This run uses the ASAP7 PDK with modified .lib files. The gates' delay, capacitance and power values were changed, so the results differ from those of the original ASAP7. The other PDK files (.lef, .gds, wire RC) are unchanged.

File: config.mk
export PLATFORM = asap7
export DESIGN_NAME = uart_tx_fifo
export DESIGN_NICKNAME = d
export VERILOG_FILES = /design/src/rtl/uart_tx_fifo.sv
export SDC_FILE = /design/constraint.sdc
export NUM_CORES = 1
export LEC_CHECK = 0
export BC_NLDM_LIB_FILES = /design/modified/asap7sc7p5t_AO_RVT_FF_nldm_211120.lib /design/modified/asap7sc7p5t_INVBUF_RVT_FF_nldm_220122.lib /design/modified/asap7sc7p5t_OA_RVT_FF_nldm_211120.lib /design/modified/asap7sc7p5t_SIMPLE_RVT_FF_nldm_211120.lib /design/modified/asap7sc7p5t_SEQ_RVT_FF_nldm_220123.lib
export BUFFER_PORTS_ARGS = -buffer_cell BUFx2_ASAP7_75t_R
export CAP_MARGIN = 25
export CORE_MARGIN = 3
export CORE_UTILIZATION = 40
export CORNER = BC
export CTS_CLUSTER_SIZE = 30
export DETAILED_ROUTE_END_ITERATION = 7
export GPL_TIMING_DRIVEN = 0
export PLACE_DENSITY = 0.65
export SYNTH_ARGS = -nofsm -noshare
export SYNTH_HDL_FRONTEND = slang
export SYNTH_SLANG_ARGS = --single-unit
File: constraint.sdc
# times in ps, capacitances in fF
create_clock -name clk -period 355 [get_ports clk]
set_input_delay 0 -clock clk [delete_from_list [all_inputs] [get_ports clk]]
set_output_delay 0 -clock clk [all_outputs]
set_load 1 [all_outputs]
File: src/rtl/uart_tx_fifo.sv
// Transmit-side byte FIFO that feeds a UART transmitter one byte per frame,
// launching on an idle UART and pacing itself on the UART busy flag.
module uart_tx_fifo #(
    parameter int DEPTH        = 16,
    parameter int ADDR_W       = 4,
    parameter int BUSY_TIMEOUT = 255
) (
    input  logic              clk,
    input  logic              rst,
    input  logic              wr_en,
    input  logic [7:0]        wr_data,
    output logic              full,
    output logic              empty,
    output logic [ADDR_W:0]   count,
    output logic              overflow,
    input  logic              clr_ovf,
    input  logic              busy,
    output logic              tx_val,
    output logic [7:0]        tx_data
);

    localparam int TMR_W = (BUSY_TIMEOUT < 2) ? 1 : $clog2(BUSY_TIMEOUT + 1);

    localparam logic [ADDR_W:0]   CNT_ONE   = (ADDR_W+1)'(1);
    localparam logic [ADDR_W:0]   CNT_FULL  = (ADDR_W+1)'(DEPTH);
    localparam logic [ADDR_W-1:0] PTR_ONE   = ADDR_W'(1);
    localparam logic [TMR_W-1:0]  TMR_ONE   = TMR_W'(1);
    localparam logic [TMR_W-1:0]  TMR_LIMIT = TMR_W'(BUSY_TIMEOUT);

    typedef enum logic [1:0] {
        IDLE,
        WAIT_START,
        WAIT_END
    } state_t;

    state_t            state;
    state_t            state_next;
    logic [7:0]        mem [DEPTH];
    logic [ADDR_W-1:0] wr_ptr;
    logic [ADDR_W-1:0] rd_ptr;
    logic [ADDR_W:0]   count_next;
    logic [TMR_W-1:0]  timer;
    logic [TMR_W-1:0]  timer_next;
    logic              wr_accept;
    logic              pop;
    logic              tx_val_next;

    // A write is judged against the registered full flag, so a pop in the
    // same cycle never rescues a write into a full FIFO.
    assign wr_accept = wr_en && !full;

    always_comb begin
        count_next = count;
        if (wr_accept && !pop) begin
            count_next = count + CNT_ONE;
        end else if (!wr_accept && pop) begin
            count_next = count - CNT_ONE;
        end
    end

    always_ff @(posedge clk) begin
        if (wr_accept) begin
            mem[wr_ptr] <= wr_data;
        end
    end

    always_ff @(posedge clk or negedge rst) begin
        if (!rst) begin
            wr_ptr   <= '0;
            rd_ptr   <= '0;
            count    <= '0;
            full     <= 1'b0;
            empty    <= 1'b1;
            overflow <= 1'b0;
        end else begin
            if (wr_accept) begin
                wr_ptr <= wr_ptr + PTR_ONE;
            end
            if (pop) begin
                rd_ptr <= rd_ptr + PTR_ONE;
            end
            count <= count_next;
            full  <= (count_next == CNT_FULL);
            empty <= (count_next == '0);
            // A dropped byte outranks a clear in the same cycle.
            if (wr_en && full) begin
                overflow <= 1'b1;
            end else if (clr_ovf) begin
                overflow <= 1'b0;
            end
        end
    end

    always_comb begin
        state_next  = state;
        timer_next  = timer;
        pop         = 1'b0;
        tx_val_next = 1'b0;
        case (state)
            IDLE: begin
                if (!empty && !busy) begin
                    pop         = 1'b1;
                    tx_val_next = 1'b1;
                    timer_next  = '0;
                    state_next  = WAIT_START;
                end
            end
            WAIT_START: begin
                // If the UART never acknowledges, the byte is abandoned.
                if (busy) begin
                    state_next = WAIT_END;
                end else begin
                    timer_next = timer + TMR_ONE;
                    if (timer_next == TMR_LIMIT) begin
                        state_next = IDLE;
                    end
                end
            end
            WAIT_END: begin
                if (!busy) begin
                    state_next = IDLE;
                end
            end
            default: begin
                state_next = IDLE;
            end
        endcase
    end

    always_ff @(posedge clk or negedge rst) begin
        if (!rst) begin
            state   <= IDLE;
            timer   <= '0;
            tx_val  <= 1'b0;
            tx_data <= 8'h00;
        end else begin
            state  <= state_next;
            timer  <= timer_next;
            tx_val <= tx_val_next;
            if (pop) begin
                tx_data <= mem[rd_ptr];
            end
        end
    end

endmodule

File: asap7_excerpts/config.mk
# From asap7/config.mk (excerpt)
# The design's config.mk overrides what is set with ?=.
export DONT_USE_CELLS          = *x1p*_ASAP7* *xp*_ASAP7*
export DONT_USE_CELLS          += SDF* ICG*
export IO_PLACER_H             ?= M4
export IO_PLACER_V             ?= M5
export PLACE_DENSITY ?= 0.60
export MIN_ROUTING_LAYER       ?= M2
export MIN_CLK_ROUTING_LAYER   ?= M4
export MAX_ROUTING_LAYER       ?= M7
File: asap7_excerpts/tech.lef
# From asap7/lef/asap7_tech_1x_201209.lef (excerpt)
LAYER M1
  TYPE ROUTING ;
  DIRECTION VERTICAL ;
  PITCH 0.036 ;
  WIDTH 0.018 ;
END M1
LAYER M2
  TYPE ROUTING ;
  DIRECTION HORIZONTAL ;
  WIDTH 0.018 ;
  PITCH 0.045 0.036 ;
END M2
LAYER M3
  TYPE ROUTING ;
  DIRECTION VERTICAL ;
  PITCH 0.036 ;
  WIDTH 0.018 ;
END M3
LAYER M4
  TYPE ROUTING ;
  DIRECTION HORIZONTAL ;
  PITCH 0.048 ;
  WIDTH 0.024 ;
END M4
LAYER M5
  TYPE ROUTING ;
  DIRECTION VERTICAL ;
  PITCH 0.048 ;
  WIDTH 0.024 ;
END M5
LAYER M6
  TYPE ROUTING ;
  DIRECTION HORIZONTAL ;
  PITCH 0.064 ;
  WIDTH 0.032 ;
END M6
LAYER M7
  TYPE ROUTING ;
  DIRECTION VERTICAL ;
  PITCH 0.064 ;
  WIDTH 0.032 ;
  TYPE ROUTING ;
  DIRECTION VERTICAL ;
END M7
# From asap7/lef/asap7sc7p5t_28_R_1x_220121a.lef (excerpt)
SITE asap7sc7p5t
  CLASS CORE ;
  SIZE 0.054 BY 0.270 ;
END asap7sc7p5t
File: asap7_excerpts/setRC.tcl
# From asap7/setRC.tcl (excerpt)
# kohm/um and fF/um, for estimates until the routed wires are extracted.
set_layer_rc -layer M2 -resistance 4.62311E-02 -capacitance 1.84542E-01
set_layer_rc -layer M3 -resistance 3.63251E-02 -capacitance 1.53955E-01
set_layer_rc -layer M4 -resistance 2.03083E-02 -capacitance 1.89434E-01
set_layer_rc -layer M5 -resistance 1.93005E-02 -capacitance 1.71593E-01
set_layer_rc -layer M6 -resistance 1.18619E-02 -capacitance 1.76146E-01
set_layer_rc -layer M7 -resistance 1.25311E-02 -capacitance 1.47030E-01
set_wire_rc -signal -resistance 3.23151E-02 -capacitance 1.73323E-01
set_wire_rc -clock -resistance 5.13971E-02 -capacitance 1.44549E-01
File: asap7_excerpts/modified/cells.lib
/* modified .lib: these are not the original PDK's values */
/* An excerpt, not the whole library; the values are the modified ones that the flow read. Cells:
   for some kinds of gate, the type with the most instances after synthesis of run 1. Some cells of
   the worst setup path after layout of run 1 are included. Delay tables are given for some arcs of
   that path, cut to the rows and columns near its slews and loads. Where several tables fit an
   arc's edges, the slowest sets its delay; tables that set no delay on this path are left out.
   Further tables are examples, with their first few index points only. All files have the units and
   conditions of the first. Other cells, attributes and tables are omitted. */
/* /design/modified/asap7sc7p5t_AO_RVT_FF_nldm_211120.lib (modified) */
library (asap7sc7p5t_AO_RVT_FF_nldm_211120) {
  delay_model : table_lookup;
  capacitive_load_unit (1,ff);
  leakage_power_unit : "1pW";
  time_unit : "1ps";
  voltage_unit : "1V";
  nom_voltage : 0.77;
  lu_table_template (delay_template_7x7_x1) {
    variable_1 : input_net_transition;
    variable_2 : total_output_net_capacitance;
  }
  power_lut_template (power_template_7x7_x1) {
    variable_1 : input_transition_time;
    variable_2 : total_output_net_capacitance;
  }
  cell (AO21x1_ASAP7_75t_R) {
    area : 0.08748;
    leakage_power () {
      value : 130.404;
    }
    pin (Y) {
      direction : output;
      function : "(A1 * A2) + (B)";
      max_capacitance : 46.08;
      timing () {
        related_pin : "A1";
        timing_sense : positive_unate;
        timing_type : combinational;
        cell_rise (delay_template_7x7_x1) {
          index_1 ("5, 10");
          index_2 ("0.72, 1.44, 2.88");
          values ( \
            "11.9363, 14.1383, 18.0824", \
            "12.7862, 14.9918, 18.9307" \
          );
        }
      }
      internal_power () {
        related_pin : "B";
        when : "(!A1 * !A2)";
        rise_power (power_template_7x7_x1) {
          index_1 ("5, 10");
          index_2 ("0.72, 1.44, 2.88");
          values ( \
            "0.100896, 0.105643, 0.109759", \
            "0.0960514, 0.0999572, 0.104218" \
          );
        }
      }
    }
    pin (A1) {
      direction : input;
      capacitance : 0.613808;
    }
    pin (A2) {
      direction : input;
      capacitance : 0.627831;
    }
    pin (B) {
      direction : input;
      capacitance : 0.628118;
    }
  }
}
/* /design/modified/asap7sc7p5t_INVBUF_RVT_FF_nldm_220122.lib (modified) */
library (asap7sc7p5t_INVBUF_RVT_FF_nldm_211120) {
  lu_table_template (delay_template_7x7_x1) {
    variable_1 : input_net_transition;
    variable_2 : total_output_net_capacitance;
  }
  cell (BUFx2_ASAP7_75t_R) {
    area : 0.0729;
    leakage_power () {
      value : 169.608;
    }
    pin (Y) {
      direction : output;
      function : "A";
      max_capacitance : 92.16;
      timing () {
        related_pin : "A";
        timing_sense : positive_unate;
        timing_type : combinational;
        cell_rise (delay_template_7x7_x1) {
          index_1 ("5, 10");
          index_2 ("1.44, 2.88, 5.76");
          values ( \
            "16.0413, 18.9322, 24.0586", \
            "17.9688, 20.8524, 25.9819" \
          );
        }
      }
    }
    pin (A) {
      direction : input;
      capacitance : 0.732843;
    }
  }
  cell (INVx1_ASAP7_75t_R) {
    area : 0.04374;
    leakage_power () {
      value : 39.4656;
    }
    pin (Y) {
      direction : output;
      function : "!A";
      max_capacitance : 46.08;
      timing () {
        related_pin : "A";
        timing_sense : negative_unate;
        timing_type : combinational;
        cell_rise (delay_template_7x7_x1) {
          index_1 ("5, 10, 20");
          index_2 ("0.72, 1.44");
          values ( \
            "7.67061, 10.5873", \
            "9.85347, 13.0709", \
            "12.9426, 17.2164" \
          );
        }
      }
    }
    pin (A) {
      direction : input;
      capacitance : 0.888831;
    }
  }
}
/* /design/modified/asap7sc7p5t_OA_RVT_FF_nldm_211120.lib (modified) */
library (asap7sc7p5t_OA_RVT_FF_nldm_211120) {
  lu_table_template (delay_template_7x7_x1) {
    variable_1 : input_net_transition;
    variable_2 : total_output_net_capacitance;
  }
  cell (OA211x2_ASAP7_75t_R) {
    area : 0.11664;
    pin (Y) {
      direction : output;
      function : "(A1 * B * C) + (A2 * B * C)";
      max_capacitance : 92.16;
      timing () {
        related_pin : "C";
        timing_sense : positive_unate;
        timing_type : combinational;
        when : "(A1 * A2 * B)";
        cell_fall (delay_template_7x7_x1) {
          index_1 ("40, 80, 160");
          index_2 ("1.44, 2.88");
          values ( \
            "71.4542, 76.8062", \
            "93.5221, 99.2166", \
            "125.558, 131.823" \
          );
        }
      }
    }
    pin (A1) {
      direction : input;
      capacitance : 0.687281;
    }
    pin (A2) {
      direction : input;
      capacitance : 0.724432;
    }
    pin (B) {
      direction : input;
      capacitance : 0.555012;
    }
    pin (C) {
      direction : input;
      capacitance : 0.568021;
    }
  }
  cell (OA21x2_ASAP7_75t_R) {
    area : 0.10206;
    leakage_power () {
      value : 256.913;
    }
    pin (Y) {
      direction : output;
      function : "(A1 * B) + (A2 * B)";
      max_capacitance : 92.16;
    }
    pin (A1) {
      direction : input;
      capacitance : 0.785313;
    }
    pin (A2) {
      direction : input;
      capacitance : 0.823582;
    }
    pin (B) {
      direction : input;
      capacitance : 0.808128;
    }
  }
  cell (OA31x2_ASAP7_75t_R) {
    area : 0.2187;
    pin (Y) {
      direction : output;
      function : "(A1 * B1) + (A2 * B1) + (A3 * B1)";
      max_capacitance : 92.16;
      timing () {
        related_pin : "A3";
        timing_sense : positive_unate;
        timing_type : combinational;
        cell_rise (delay_template_7x7_x1) {
          index_1 ("20, 40");
          index_2 ("2.88, 5.76, 11.52, 23.04");
          values ( \
            "46.0197, 54.3206, 69.1489, 97.3785", \
            "54.1018, 62.6552, 77.6275, 105.823" \
          );
        }
      }
    }
    pin (A1) {
      direction : input;
      capacitance : 1.24061;
    }
    pin (A2) {
      direction : input;
      capacitance : 1.24608;
    }
    pin (A3) {
      direction : input;
      capacitance : 1.47154;
    }
    pin (B1) {
      direction : input;
      capacitance : 0.706328;
    }
  }
  cell (OAI21x1_ASAP7_75t_R) {
    area : 0.11664;
    pin (Y) {
      direction : output;
      function : "(!A1 * !A2) + (!B)";
      max_capacitance : 46.08;
      timing () {
        related_pin : "A1";
        timing_sense : negative_unate;
        timing_type : combinational;
        cell_fall (delay_template_7x7_x1) {
          index_1 ("20, 40");
          index_2 ("2.88, 5.76");
          values ( \
            "23.6634, 34.6882", \
            "28.2708, 40.9929" \
          );
        }
      }
    }
    pin (A1) {
      direction : input;
      capacitance : 1.5738;
    }
    pin (A2) {
      direction : input;
      capacitance : 1.37023;
    }
    pin (B) {
      direction : input;
      capacitance : 1.75119;
    }
  }
}
/* /design/modified/asap7sc7p5t_SIMPLE_RVT_FF_nldm_211120.lib (modified) */
library (asap7sc7p5t_SIMPLE_RVT_FF_nldm_250407) {
  lu_table_template (delay_template_7x7) {
    variable_1 : input_net_transition;
    variable_2 : total_output_net_capacitance;
  }
  power_lut_template (power_template_7x7) {
    variable_1 : input_transition_time;
    variable_2 : total_output_net_capacitance;
  }
  cell (AND2x2_ASAP7_75t_R) {
    area : 0.08748;
    cell_leakage_power : 171.812;
    leakage_power () {
      value : 171.812;
    }
    pin (Y) {
      direction : output;
      function : "(A * B)";
      max_capacitance : 92.16;
    }
    pin (A) {
      direction : input;
      capacitance : 0.808704;
    }
    pin (B) {
      direction : input;
      capacitance : 0.825126;
    }
  }
  cell (AND4x2_ASAP7_75t_R) {
    area : 0.11664;
    pin (Y) {
      direction : output;
      function : "(A * B * C * D)";
      max_capacitance : 92.16;
      timing () {
        related_pin : "D";
        timing_sense : positive_unate;
        timing_type : combinational;
        cell_rise (delay_template_7x7) {
          index_1 ("20, 40, 80");
          index_2 ("2.88, 5.76");
          values ( \
            "36.5414, 42.7698", \
            "38.5107, 44.7986", \
            "41.4542, 47.8315" \
          );
        }
      }
    }
    pin (A) {
      direction : input;
      capacitance : 0.939293;
    }
    pin (B) {
      direction : input;
      capacitance : 0.877508;
    }
    pin (C) {
      direction : input;
      capacitance : 0.874255;
    }
    pin (D) {
      direction : input;
      capacitance : 0.89961;
    }
  }
  cell (NAND2x1_ASAP7_75t_R) {
    area : 0.08748;
    cell_leakage_power : 177.445;
    leakage_power () {
      value : 177.445;
    }
    pin (Y) {
      direction : output;
      function : "(!A) + (!B)";
      max_capacitance : 46.08;
      timing () {
        related_pin : "A";
        timing_sense : negative_unate;
        timing_type : combinational;
        cell_rise (delay_template_7x7) {
          index_1 ("20, 40, 80, 160");
          index_2 ("1.44, 2.88");
          values ( \
            "15.7193, 20.0775", \
            "20.9427, 26.6213", \
            "28.5339, 36.0131", \
            "39.8974, 49.744" \
          );
        }
      }
      internal_power () {
        related_pin : "B";
        rise_power (power_template_7x7) {
          index_1 ("5, 10, 20");
          index_2 ("0.72, 1.44");
          values ( \
            "0.157985, 0.172729", \
            "0.144092, 0.156883", \
            "0.13918, 0.146832" \
          );
        }
      }
    }
    pin (A) {
      direction : input;
      capacitance : 1.26241;
    }
    pin (B) {
      direction : input;
      capacitance : 1.26424;
    }
  }
  cell (NOR2x1_ASAP7_75t_R) {
    area : 0.08748;
    cell_leakage_power : 94.0394;
    leakage_power () {
      value : 94.0394;
    }
    pin (Y) {
      direction : output;
      function : "(!A * !B)";
      max_capacitance : 46.08;
      timing () {
        related_pin : "A";
        timing_sense : negative_unate;
        timing_type : combinational;
        cell_rise (delay_template_7x7) {
          index_1 ("5, 10");
          index_2 ("0.72, 1.44");
          values ( \
            "7.68816, 9.82867", \
            "9.06912, 11.278" \
          );
        }
      }
    }
    pin (A) {
      direction : input;
      capacitance : 1.62327;
    }
    pin (B) {
      direction : input;
      capacitance : 1.64524;
    }
  }
  cell (OR3x1_ASAP7_75t_R) {
    area : 0.08748;
    cell_leakage_power : 190.025;
    leakage_power () {
      value : 190.025;
    }
    pin (Y) {
      direction : output;
      function : "(A) + (B) + (C)";
      max_capacitance : 46.08;
      timing () {
        related_pin : "A";
        timing_sense : positive_unate;
        timing_type : combinational;
        cell_rise (delay_template_7x7) {
          index_1 ("5, 10");
          index_2 ("0.72, 1.44, 2.88");
          values ( \
            "10.7844, 13.0314, 17.2431", \
            "12.3036, 14.5534, 18.7732" \
          );
        }
      }
    }
    pin (A) {
      direction : input;
      capacitance : 0.758286;
    }
    pin (B) {
      direction : input;
      capacitance : 0.711297;
    }
    pin (C) {
      direction : input;
      capacitance : 0.749671;
    }
  }
  cell (TIEHIx1_ASAP7_75t_R) {
    area : 0.04374;
    cell_leakage_power : 2.2659;
    leakage_power () {
      value : 2.2659;
    }
    pin (H) {
      direction : output;
      function : "1";
    }
  }
  cell (XNOR2x2_ASAP7_75t_R) {
    area : 0.16038;
    cell_leakage_power : 310.274;
    leakage_power () {
      value : 310.274;
    }
    pin (Y) {
      direction : output;
      function : "(A * B) + (!A * !B)";
      max_capacitance : 92.16;
      timing () {
        related_pin : "A";
        timing_sense : non_unate;
        timing_type : combinational;
        cell_rise (delay_template_7x7) {
          index_1 ("5, 10, 20");
          index_2 ("1.44, 2.88, 5.76");
          values ( \
            "30.6882, 34.044, 40.0688", \
            "32.3982, 35.762, 41.7807", \
            "35.3911, 38.7505, 44.7848" \
          );
        }
      }
    }
    pin (A) {
      direction : input;
      capacitance : 1.13635;
    }
    pin (B) {
      direction : input;
      capacitance : 1.06506;
    }
  }
}
/* /design/modified/asap7sc7p5t_SEQ_RVT_FF_nldm_220123.lib (modified) */
library (asap7sc7p5t_SEQ_RVT_FF_nldm_220123) {
  lu_table_template (delay_template_7x7) {
    variable_1 : input_net_transition;
    variable_2 : total_output_net_capacitance;
  }
  power_lut_template (passive_power_template_7x1) {
    variable_1 : input_transition_time;
  }
  cell (DFFASRHQNx1_ASAP7_75t_R) {
    area : 0.37908;
    pin (QN) {
      direction : output;
      function : "IQN";
      max_capacitance : 46.08;
      timing () {
        related_pin : "CLK";
        timing_sense : non_unate;
        timing_type : rising_edge;
        cell_fall (delay_template_7x7) {
          index_1 ("10, 20");
          index_2 ("5.76, 11.52, 23.04");
          values ( \
            "79.9364, 101.375, 139.613", \
            "83.8074, 105.242, 143.473" \
          );
        }
      }
    }
    pin (CLK) {
      direction : input;
      capacitance : 0.493089;
    }
    pin (D) {
      direction : input;
      capacitance : 0.61096;
    }
    pin (RESETN) {
      direction : input;
      capacitance : 0.786851;
    }
    pin (SETN) {
      direction : input;
      capacitance : 1.14117;
    }
    ff (IQN,IQNN) {
      clear : "!SETN";
      clocked_on : "CLK";
      next_state : "!D";
      preset : "!RESETN";
    }
  }
  cell (DFFHQNx1_ASAP7_75t_R) {
    area : 0.2916;
    leakage_power () {
      value : 382.773;
    }
    pin (QN) {
      direction : output;
      function : "IQN";
      max_capacitance : 46.08;
    }
    pin (CLK) {
      direction : input;
      capacitance : 0.51157;
      internal_power () {
        when : "(!D * !QN)";
        fall_power (passive_power_template_7x1) {
          index_1 ("5, 10, 20");
          values ( \
            "0.693441, 0.687844, 0.682862" \
          );
        }
      }
    }
    pin (D) {
      direction : input;
      capacitance : 0.608923;
    }
    ff (IQN,IQNN) {
      clocked_on : "CLK";
      next_state : "!D";
    }
  }
}
The following results are with the modified .lib, not the original.
---- Word-level counts from Yosys, hierarchy flattened ----
Memory sizes are Yosys's and may differ from the RTL's. A register that Yosys moved wholly into a read port is not among the register bits.
Cells that the tools add are included.
operators by class
  $add $sub $neg .......................... 5
  equal/unequal tests ..................... 8
  muxes and demuxes ....................... 16
  reductions and logical operators ........ 17
operators by type and width
  cell                 number
  $mux 8               2
  $pmux 8 s2           1
  $mux 5               2
  $add 4x1->4 const B  2
  $add 8x1->8 const B  1
  $eq 8x8->1 const B   1
  $mux 2               4
  $logic_not 1->1      6
  $mux 1               6
  $ne 2x2->1 const B   3
  $pmux 2 s3           1
  $reduce_and 3->1     2
  $add 5x1->5 const B  1
  $eq 5x5->1 const B   1
  $logic_and 1x1->1    5
  $logic_not 5->1      1
  $sub 5x1->5 const B  1
  $reduce_bool 2->1    2
  $ne 3x3->1 const B   1
  $eq 2x1->1 const B   1
  $eq 2x2->1 const B   1
  $logic_not 2->1      1
word-level totals
  bits in registers ....................... 27
  bits in writable memories ............... 128
  input bits .............................. 13
  output and inout bits ................... 17
  word-level logic and storage cells ...... 56
  memories ................................ 1
memories
  name  words  width  rd ports  clocked after memory_dff  wr ports  RTL line  text
  mem   16     8      1         1                         1         38        logic [7:0] mem [DEPTH];

---- Logic depth before layout (Yosys ltp) ----
Gate-level depths: netlist of run 1.
  word-level depth ........................ 8
  mapped depth ............................ 8
  gate-level depth less buffers ........... 6

---- Worst setup path after synthesis of run 1 ----
OpenSTA, ideal clock, no wires.
  kind .................................... reg2reg
  start ................................... register state[1]
  end ..................................... register empty
  setup time .............................. 11.0 ps
  data arrival time ....................... 301.0 ps
  data required time ...................... 344.0 ps
  setup slack ............................. 42.9 ps
  stages on the path, launching flop included .. 6
  buffers on the path ..................... 0
  period minus slack after synthesis ...... 312.1 ps
  cell sequence ........................... DFFASRHQNx1 INVx5 OA31x2 AND4x2 OAI21x1 OA211x2
on the way
  word-level cells in the longest chain between the ends .. 6
  elaborated cells on any way between the ends .. 8
  those cells by class .................... 3 x mux; 5 x reduce/logical
RTL lines
  what                                                         RTL line  text
  from (decl)                                                  36        state_t state;
  from (signal assigned)                                       137       state <= state_next;
  $logic_not 2->1 *                                            99        case (state)
  $mux 1 *                                                     99
  $logic_and 1x1->1 / $logic_not 1->1 (equally long branches)  56, 54
  $mux 5 / $logic_and 1x1->1 (equally long branches)           56, 54
  $mux 5 *                                                     54        if (wr_accept && !pop) begin
  $logic_not 5->1 *                                            84        empty <= (count_next == '0);
  to (signal assigned)                                         84
  to (decl)                                                    13        output logic empty,
Mark *: on every way between the ends. The rest lies on a longest branch, timed or not.
A chain may end at the register's enable or synchronous reset.

---- Final worst setup path of run 1 ----
  start ................................... register state[0]
  end ..................................... register empty
Same word-level chain as after synthesis.

---- The excerpt's cells in the synthesized netlist of run 1 ----
instances and area
  cell type         number  total area (sq um)
  DFFHQNx1          128     37.325
  NAND2x1           118     10.323
  AO21x1            98      8.573
  INVx1             79      3.455
  OA21x2            75      7.654
  OA211x2           56      6.532
  NOR2x1            53      4.636
  BUFx2             51      3.718
  DFFASRHQNx1       35      13.268
  AND2x2            34      2.974
  OR3x1             19      1.662
  OAI21x1           9       1.050
  XNOR2x2           8       1.283
  OA31x2            1       0.219
  AND4x2            1       0.117
  TIEHIx1           1       0.044
  other types (16)  67      7.217
  all cells         833     110.050

---- Worst setup path after layout of run 1, arc by arc ----
With extracted wires. A load is pins plus wire; the timer also models wire resistance, so a delay can differ from the table's value at that load.
launch
  kind .................................... reg2reg
  clock arrival at the launching flip-flop .. 86.7 ps
arcs
  cell type    arc        transitions   wire delay to the input (ps)  input slew (ps)  load capacitance (fF)  arc delay (ps)  arrival at the output (ps)
  DFFASRHQNx1  CLK -> QN  rise -> fall  0.0                           16.2             6.01                   82.9            169.7
  NAND2x1      A -> Y     fall -> rise  0.7                           59.3             2.41                   28.9            199.3
  OA31x2       A3 -> Y    rise -> rise  0.2                           32.5             7.77                   63.9            263.4
  AND4x2       D -> Y     rise -> rise  1.7                           54.0             4.25                   42.4            307.6
  OAI21x1      A1 -> Y    rise -> fall  0.3                           25.4             3.16                   25.9            333.8
  OA211x2      C -> Y     fall -> fall  0.2                           48.9             0.69                   73.5            407.5
end of the path
  data arrival time ....................... 407.6 ps
  data required time ...................... 435.4 ps
  setup slack ............................. 27.8 ps

The following results are with the modified .lib, not the original.
==> results of run 1 <==
synth_stat cells (19+ instances only):
master       count
INVx1           79
OA21x2          75
OA211x2         56
NAND2x1        118
DFFASRHQNx1     35
BUFx2           51
OR3x1           19
AND2x2          34
DFFHQNx1       128
AND3x1          22
AO21x1          98
NOR2x1          53
layer usage:
layer  track usage, %  part of all wire [%]
M2               15.5                    43
M5              0.895                   1.2
M4               1.98                    11
M7                  0                     0
M6                  0                     0
M3               11.4                    46
sequential cells by signal, indices dropped and copies added (netlist names):
| signal | flops |
|---|---|
| mem | 128 |
| timer | 8 |
| tx_data | 8 |
| count | 5 |
| rd_ptr | 4 |
| wr_ptr | 4 |
| state | 2 |
| empty | 1 |
| full | 1 |
| overflow | 1 |
| tx_val | 1 |
what timing repair did:
| item | in CTS | in global routing |
|---|---|---|
| hold endpoints to repair | 157 | 0 |
| setup buffers | 0 | 0 |
| hold buffers | 51 | 0 |
path summary, 6_finish.rpt:
check / slack (ps) / depth (start not counted) / start / end
min in group clk: 2 / 5 / wr_data[4] / mem[3][4]
max in group asynchronous: 270 / 6 / rst / empty
hold / removal: -2 / 6 / rst / count[2]
setup reg to reg: 28 / 5 / state[0] / empty
hold reg to reg: 62 / 2 / mem[9][0] / mem[9][0]
setup / recovery: 28 / 5 / state[0] / empty
metrics by stage:
step	hold WS [ps]	utilization [%]	cell area [um^2]	instances	setup slack, ps
finish	-2.49	47.0	126	1099	27.8
global route	0.439	47.0	126	1099	17.1
CTS	1.69	47.0	126	1099	29.2
detailed placement	19.9	43.8	117	1016	30.9
global placement	19.2	43.8	117	1016	31.9
floorplan	-35.6	-	112	867	42.9
power by group:
group | internal, uW | total (uW) | switching (uW) | leakage (uW)
registers | 1230 | 1540 | 313 | 0.0577
logic | 682 | 1590 | 907 | 0.0958
clock network | 309 | 619 | 310 | 0.00847
cell families after synthesis:
group | Yosys count | synth area share, %
flops | 163 | 46.0
other cells | 1 | 0.0397
compound gates | 255 | 23.8
simple gates | 267 | 21.6
xor+xnor | 11 | 1.60
buf+inv | 136 | 6.96
worst reg2reg max path, delay by kind of cell (launching register included):
family	cells	stage delay (ps)
compound gates	3	164
flops	1	83
simple gates	2	74
cell type report:
type                            count  area, um^2  area share (%)
Tie cell                           35        1.53            1.22
Tap cell                          120        3.50            2.78
Clock buffer                       21        4.16            3.30
Clock inverter                     11       0.889           0.706
Buffer                             54        3.98            3.16
Sequential cell                   163        50.6            40.2
Timing Repair Buffer               80        5.83            4.63
Multi-Input combinational cell    533        51.8            41.1
Inverter                           82        3.67            2.92
==> flow_summary.toml, run 1 <==
[outcome]
outcome = "finished, violations left"
violations = "hold timing"

[drt]
drtIter0Drc = 179
wl_m2_um = 1120
drtPass1Iterations = 4
wl_per_cell_um = 2.39
viasPerCell = 7.23
drt.antenna.violating_nets = 0
wl_m4_um = 277
drc = 0
wl_m3_um = 1200
num_vias = 7947
postRouteWirelength_um = 2630

[setup_path]
arrival_ps = 408
worstSetupPathType = "register to register"
cp_top_family = "compound AO/OA/AOI/OAI gates"
worstPathRequired_ps = 435
crit_chain = "NAND2x1 -> OA31x2 -> AND4x2 -> OAI21x1 -> OA211x2"
cp-end-kind = "register"
start_kind = "register"
crit_path_max_incr_delay_ps = 83
crit_path_max_fanout = 6
crit_buf_inv = 0
crit_slowest_cell = "DFFASRHQNx1"

[cts]
clkTransAtPathRegs_ps = 18
clkLatencyLatePin_ps = 91
htree_num_levels = 4
clock_path_buffers = 2
root_buffer = "BUFx4"
cts_buffers = 17
cts_sinks = 163
ctsResizeCount = 0
cts_tree = "done"

[sta]
rsz0062_at_grt = "no"
fin_skew_ps = 7.90
fin_tns_setup_ps = 0
finalMaxSlewViolations = 0
final-setup-viol-count = 0
finalCriticalPeriod_ps = 327
worst_slew_pin_slew_ps = 154
fmax_mhz = 3060
timing.hold.ws_ps = -2.49
finalHoldViolCount = 2
fin_crit_sh_pct = 92.2
relSlewSlack_pct = 51.8

[logic_synthesis]
synth_async_sr_flop_share_pct = 21.5
syn_inst = 833
postSynthAreaPerCell_um2 = 0.132
synth_area_leaders = "DFFHQNx1 34%, DFFASRHQNx1 12%, NAND2x1 9.4%"
seq_area_frac_synth_pct = 46.0
netlist-cell-type-count = 32
synthFlopType = "DFFHQNx1"
synthesis.area_um2 = 110
synth_top_area_share_pct = 33.9
yosysWarnings = 1
ys_ff_latch = 163
synth_top_area_cell = "DFFHQNx1"

[floorplan]
initial_core_util_pct = 41.1
dieArea_um2 = 510
io_pins = 30
core_region_area_um2 = 268
die_h_um = 22.6
chipWidth_um = 22.6
placementRows = 60

[flow_run]
drv_cap = 0

[global_route]
gr-total-overflow = 0
grt_max_degree = 36
grt_pass1_wl_um = 3880
grt_use_total_pct = 6.12
grt_pass1_vias = 6699

[layout]
syn_to_final_growth_pct = 14.4
final_common_cell = "BUFx2"
mostFrequentLayoutCells = "133 x BUFx2, 128 x DFFHQNx1, 118 x NAND2x1, 98 x AO21x1, 80 x INVx1"
diodes = 0
fin_nets = 979
drive_gt1_share_pct = 35.6
fill_cells = 1339

[placement]
dp_hpwl_um = 1800
io_buffer_count = 29
place_congestion = 0.603

[min_path]
hold_path.class = "input pin to async pin"

[pwr]
powerDensity_nw_per_um2 = 29800
finalPower_uw = 3750
ir_worst_vdd_v = 0.00983
power_leakage_uw = 0.162
Note: power is estimated with default switching activity, not from simulation.
==> run 2: changes to the inputs <==
Settings changed: PLACE_DENSITY 0.65 to not set.
Clock period 355 ps to 290 ps, I/O delays scaled along.
The following results are with the modified .lib, not the original.
==> run 2 against run 1 <==
The run ends with hold timing, setup timing unresolved. Hold slack improved by 2.1 ps. Critical path depth did not move. Clock power up 28%. Design area rose by 1.1%. Cell count is 0.55% lower. Routed wire length shrank 0.46%. First-iteration DRC count grew 8.9%. Core utilization rose by 0.50 points.
==> flow_summary.toml, run 2 (synthesis results as in run 1) <==
[placement]
place_inst = 1016
io_buffer_count = 29
place_congestion = 0.582
dp_hpwl_um = 1830

[pwr]
power_frac_comb_pct = 42.8
finalPower_uw = 4670
p_seq_share_pct = 40.1
power_leakage_uw = 0.165
intPower_uw = 2770
switchingPower_uw = 1900
sw_frac_of_total_pct = 40.7
p_clk_share_pct = 17.0
powerDensity_nw_per_um2 = 36700
ir_worst_vdd_v = 0.0118

[sta]
finalHoldViolCount = 1
fin_crit_sh_pct = 101
relSlewSlack_pct = 51.1
fin_skew_ps = 6.73
worst_slew_pin_slew_ps = 156
finalMaxSlewViolations = 0
final-setup-viol-count = 3
timing.hold.ws_ps = -0.408
rsz0062_at_grt = "yes"
finalCriticalPeriod_ps = 294
fmax_mhz = 3410
fin_tns_setup_ps = -8.85
fin_ws_ps = -3.54

[drt]
drt.antenna.violating_nets = 0
wl_per_cell_um = 2.40
drtIter0Drc = 195
viasPerCell = 7.13
drc = 0
drtPass1Iterations = 4
num_vias = 7794
postRouteWirelength_um = 2620

[global_route]
gr-total-overflow = 0
grt_pass1_wl_um = 3890
grt_use_m2_pct = 15.3
m4_usage_pct = 1.46
grt_pass1_vias = 6853
grt_use_total_pct = 6.12
grt_max_degree = 36
gr-usage-m3_pct = 11.7
grt.busiest_layer = "M2"

[setup_path]
worstPathRequired_ps = 370
start_kind = "register"
arrival_ps = 373
worstSetupPathType = "register to register"
cp-end-kind = "register"
crit_path_max_fanout = 6

[floorplan]
core_region_area_um2 = 268
io_pins = 30
placementRows = 60
dieArea_um2 = 510
chipWidth_um = 22.6
initial_core_util_pct = 41.1
die_h_um = 22.6

[cts]
root_buffer = "BUFx4"
clock_path_buffers = 2
cts_buffers = 17
cts_tree = "done"
cts_sinks = 163
clkLatencyLatePin_ps = 89
clkTransAtPathRegs_ps = 19
htree_num_levels = 4

[layout]
final_common_cell = "DFFHQNx1"
diodes = 0
mostFrequentLayoutCells = "128 x DFFHQNx1, 117 x NAND2x1, 103 x BUFx2, 98 x AO21x1, 77 x INVx1"
stdcell_count = 1093
largest-register = "mem"
fill_cells = 1438
drive_gt1_share_pct = 36.1
largest_register_ffs = 128
fin_nets = 973
syn_to_final_growth_pct = 15.6
fin_util_pct = 47.5
top_regs = "mem: 128 flops, timer: 8 flops, tx_data: 8 flops"

[outcome]
violations = "hold timing, setup timing"
outcome = "finished, violations left"

[min_path]
hold_path.class = "input pin to async pin"

[flow_run]
drv_cap = 0
==> run 2: cell count changes in the layout (fill, tap and decap cells not counted), moves of 3 or more <==
cell | previous run | this run
BUFx3 | 3 | 21
BUFx2 | 133 | 103
AND2x2 | 34 | 31
AND2x4 | 1 | 4
BUFx6f | 0 | 3
INVx1 | 80 | 77
INVx2 | 2 | 5
==> run 2: power groups by stage <==
stage	logic, uW	clock network [uW]	registers (uW)
after detailed placement	1890	0	1910
after global routing	2090	825	1900
after floorplan	1610	0	1880
final	2000	795	1870
after CTS	1960	800	1870
after global placement	1890	0	1910
==> run 2: timing repair <==
item	CTS	global route
gates cloned	0	1
endpoints found under the hold margin	181	0
hold buffers	44	0
setup buffers	6	3
gates resized for setup	18	16
setup endpoints to repair	58	46
pin swaps	5	5
==> run 2: worst paths after layout <==
kind	start	slack (ps)	end	cells past startpoint
max reg2reg	rd_ptr[1]	-4	tx_data[2]	5
min in group clk	wr_data[6]	2	mem[6][6]	5
min	rst	-0.4	count[3]	6
min reg2reg	mem[5][6]	61	mem[5][6]	2
max in group asynchronous	rst	210	empty	6
max	rd_ptr[1]	-4	tx_data[2]	5
==> run 2: stage by stage <==
stage / setup slack [ps] / cell area [um^2]
final: -3.54 / 127
after global routing: -5.66 / 127
after CTS: -5.23 / 127
after detailed placement: -27.7 / 117
after global placement: -28.4 / 117
after floorplan: -15.1 / 112
==> run 2: worst max-delay path: stages (launching register included) <==
cell         delay, ps
DFFASRHQNx1         77
INVx2               33
OA211x2             70
OR3x1               28
OA211x2             53
AO221x1             23
==> run 2: final cells by class <==
cell class	instances	area (um^2)	share of cell area [%]
multi-input cells	533	52.3	41.1
tie cells	35	1.53	1.20
inverters	82	3.72	2.92
well taps	120	3.50	2.75
plain buffers	45	3.89	3.06
flip-flops and latches	163	50.6	39.8
clock inverters	11	1.17	0.917
repair buffers	83	6.20	4.87
clock buffers	21	4.40	3.46
==> run 2: layer usage <==
metal  part of all wire [%]  wire (um)
M7                        0          0
M2                       44       1150
M4                      7.8        203
M3                       47       1220
M6                        0          0
M5                      1.7         44
==> run 3: changes to the inputs <==
Settings changed: GPL_TIMING_DRIVEN 0 to not set.
Clock period 290 ps to 300 ps, I/O delays scaled along.
The following results are with the modified .lib, not the original.
==> run 3 against run 2 <==
The flow now finishes without violations. Register-to-register slack gained 9.8 ps. First-iteration DRC count fell by 49%. Cell count shrank 1.1%. Via count is 1.7% lower. Die area is the same. Critical path type unchanged. Non-clock buffer count fell by 12. Worst setup slack better by 9.8 ps. Combinational power shrank 6%. Routed wire length decreased by 9.6%. Fmax is essentially flat. Clock-buffer cell count rose by 5. Clock power decreased by 3.3%.
==> flow_summary.toml, run 3 (synthesis results as in run 1) <==
[outcome]
outcome = "complete, no violations"

[layout]
drive_gt1_share_pct = 34.5
final_common_cell = "DFFHQNx1"
largest_register_ffs = 128
stdcell_count = 1081
syn_to_final_growth_pct = 14.4
fin_nets = 961
fill_cells = 1338
largest-register = "mem"
final_area_um2 = 126
mostFrequentLayoutCells = "128 x DFFHQNx1, 118 x NAND2x1, 98 x AO21x1, 83 x BUFx2, 79 x INVx1"
fin_util_pct = 47.0
top_regs = "mem: 128 flops, timer: 8 flops, tx_data: 8 flops"
diodes = 0

[floorplan]
chipWidth_um = 22.6
die_h_um = 22.6
initial_core_util_pct = 41.1
placementRows = 60
io_pins = 30
dieArea_um2 = 510
core_region_area_um2 = 268

[setup_path]
crit_path_max_fanout = 6
cp_top_family = "compound AO/OA/AOI/OAI gates"
crit_path_max_incr_delay_ps = 74
crit_buf_inv = 0
arrival_ps = 371
worstPathRequired_ps = 377
crit_chain = "AND2x4 -> OA31x2 -> AND4x2 -> OR3x2 -> OA211x2"
crit_slowest_cell = "DFFASRHQNx1"
cp-end-kind = "register"
start_kind = "register"
worstSetupPathType = "register to register"

[sta]
fin_skew_ps = 7.09
finalMaxSlewViolations = 0
fin_crit_sh_pct = 97.9
relSlewSlack_pct = 52.2
finalHoldViolCount = 0
final-setup-viol-count = 0
fmax_mhz = 3400
fin_tns_setup_ps = 0
finalCriticalPeriod_ps = 294
rsz0062_at_grt = "no"
worst_slew_pin_slew_ps = 153

[pwr]
ir_worst_vdd_v = 0.0118
powerDensity_nw_per_um2 = 35400
power_leakage_uw = 0.164

[cts]
cts_sinks = 163
htree_num_levels = 4
clkLatencyLatePin_ps = 89
cts_tree = "done"
ctsResizeCount = 0
clkTransAtPathRegs_ps = 19
cts_buffers = 17
root_buffer = "BUFx4"
clock_path_buffers = 2

[global_route]
grt_max_degree = 38
gr-total-overflow = 0
grt_pass1_wl_um = 3650
grt_pass1_vias = 6791
grt_use_total_pct = 5.60

[drt]
drc = 0
drtPass1Iterations = 4
viasPerCell = 7.09
wl_m4_um = 180
wl_per_cell_um = 2.19
drt.antenna.violating_nets = 0
wl_m2_um = 1060
num_vias = 7664
drtIter0Drc = 100
postRouteWirelength_um = 2370
wl_m3_um = 1080

[min_path]
hold_path.class = "input pin to register"

[placement]
io_buffer_count = 29
place_inst = 995
dp_hpwl_um = 1580
place_congestion = 0.561
placed_cell_area_um2 = 116

[flow_run]
drv_cap = 0
-- run 3: cell count changes in the layout (fill, tap and decap cells not counted), sizes merged --
cell / before / now
INV: 92 / 88
BUF: 149 / 142
CKINVDC: 1 / 0
-- run 3: worst min-delay path, delay by kind of cell --
kind / cells / cell delay [ps]
AOI/OAI and AO/OA: 1 / 24
buffers and inverters: 4 / 82
-- run 3: area by class of cell --
cell class	count	area [um^2]	area share, %
well taps	120	3.50	2.78
repair buffers	116	9.37	7.45
clock inverters	6	0.423	0.336
flip-flops and latches	163	50.6	40.2
clock buffers	26	5.03	4.00
tie cells	35	1.53	1.22
inverters	82	3.69	2.93
multi-input cells	533	51.8	41.1
-- run 3: final timing paths --
check                                 from          to  slack (ps)  depth (start not counted)
max in group asynchronous              rst       empty         214                          6
min in group asynchronous              rst    count[3]           3                          6
worst max register to register        full       empty           6                          5
worst min-delay path            wr_data[2]  mem[12][2]           2                          5
worst max-delay path                  full       empty           6                          5
worst min register to register   mem[9][0]   mem[9][0]          62                          2
-- run 3: repair_timing --
| item | 4_1_cts | 5_1_grt |
|---|---|---|
| endpoints found under the hold margin | 184 | 0 |
| setup buffers | 0 | 2 |
| endpoints found under the setup margin | 0 | 1 |
| hold buffers | 52 | 0 |
-- run 3: report_power, final --
group	switching (uW)	total, uW	internal (uW)
sequential	365	1820	1450
combinational	1040	1880	833
clock	350	769	419
-- run 3: metrics by stage --
step | hold WS [ps] | total power, uW | setup WS [ps]
CTS | 1.62 | 4470 | 3.43
global route | 0.252 | 4620 | 1.79
global placement | 19.5 | 3670 | 13.4
floorplan | -35.6 | 3370 | -5.15
finish | 1.68 | 4460 | 6.30
detailed placement | 19.0 | 3670 | 8.85
-- run 3: per-layer routing --
metal / global-route usage, % / vias up / part of all wire (%)
M7: 0 / - / 0
M6: 0 / 0 / 0
M5: 1.14 / 2 / 1.6
M4: 1.37 / 38 / 7.6
M3: 10.6 / 348 / 46
M2: 14.1 / 4290 / 45
M1: - / 2986 / -
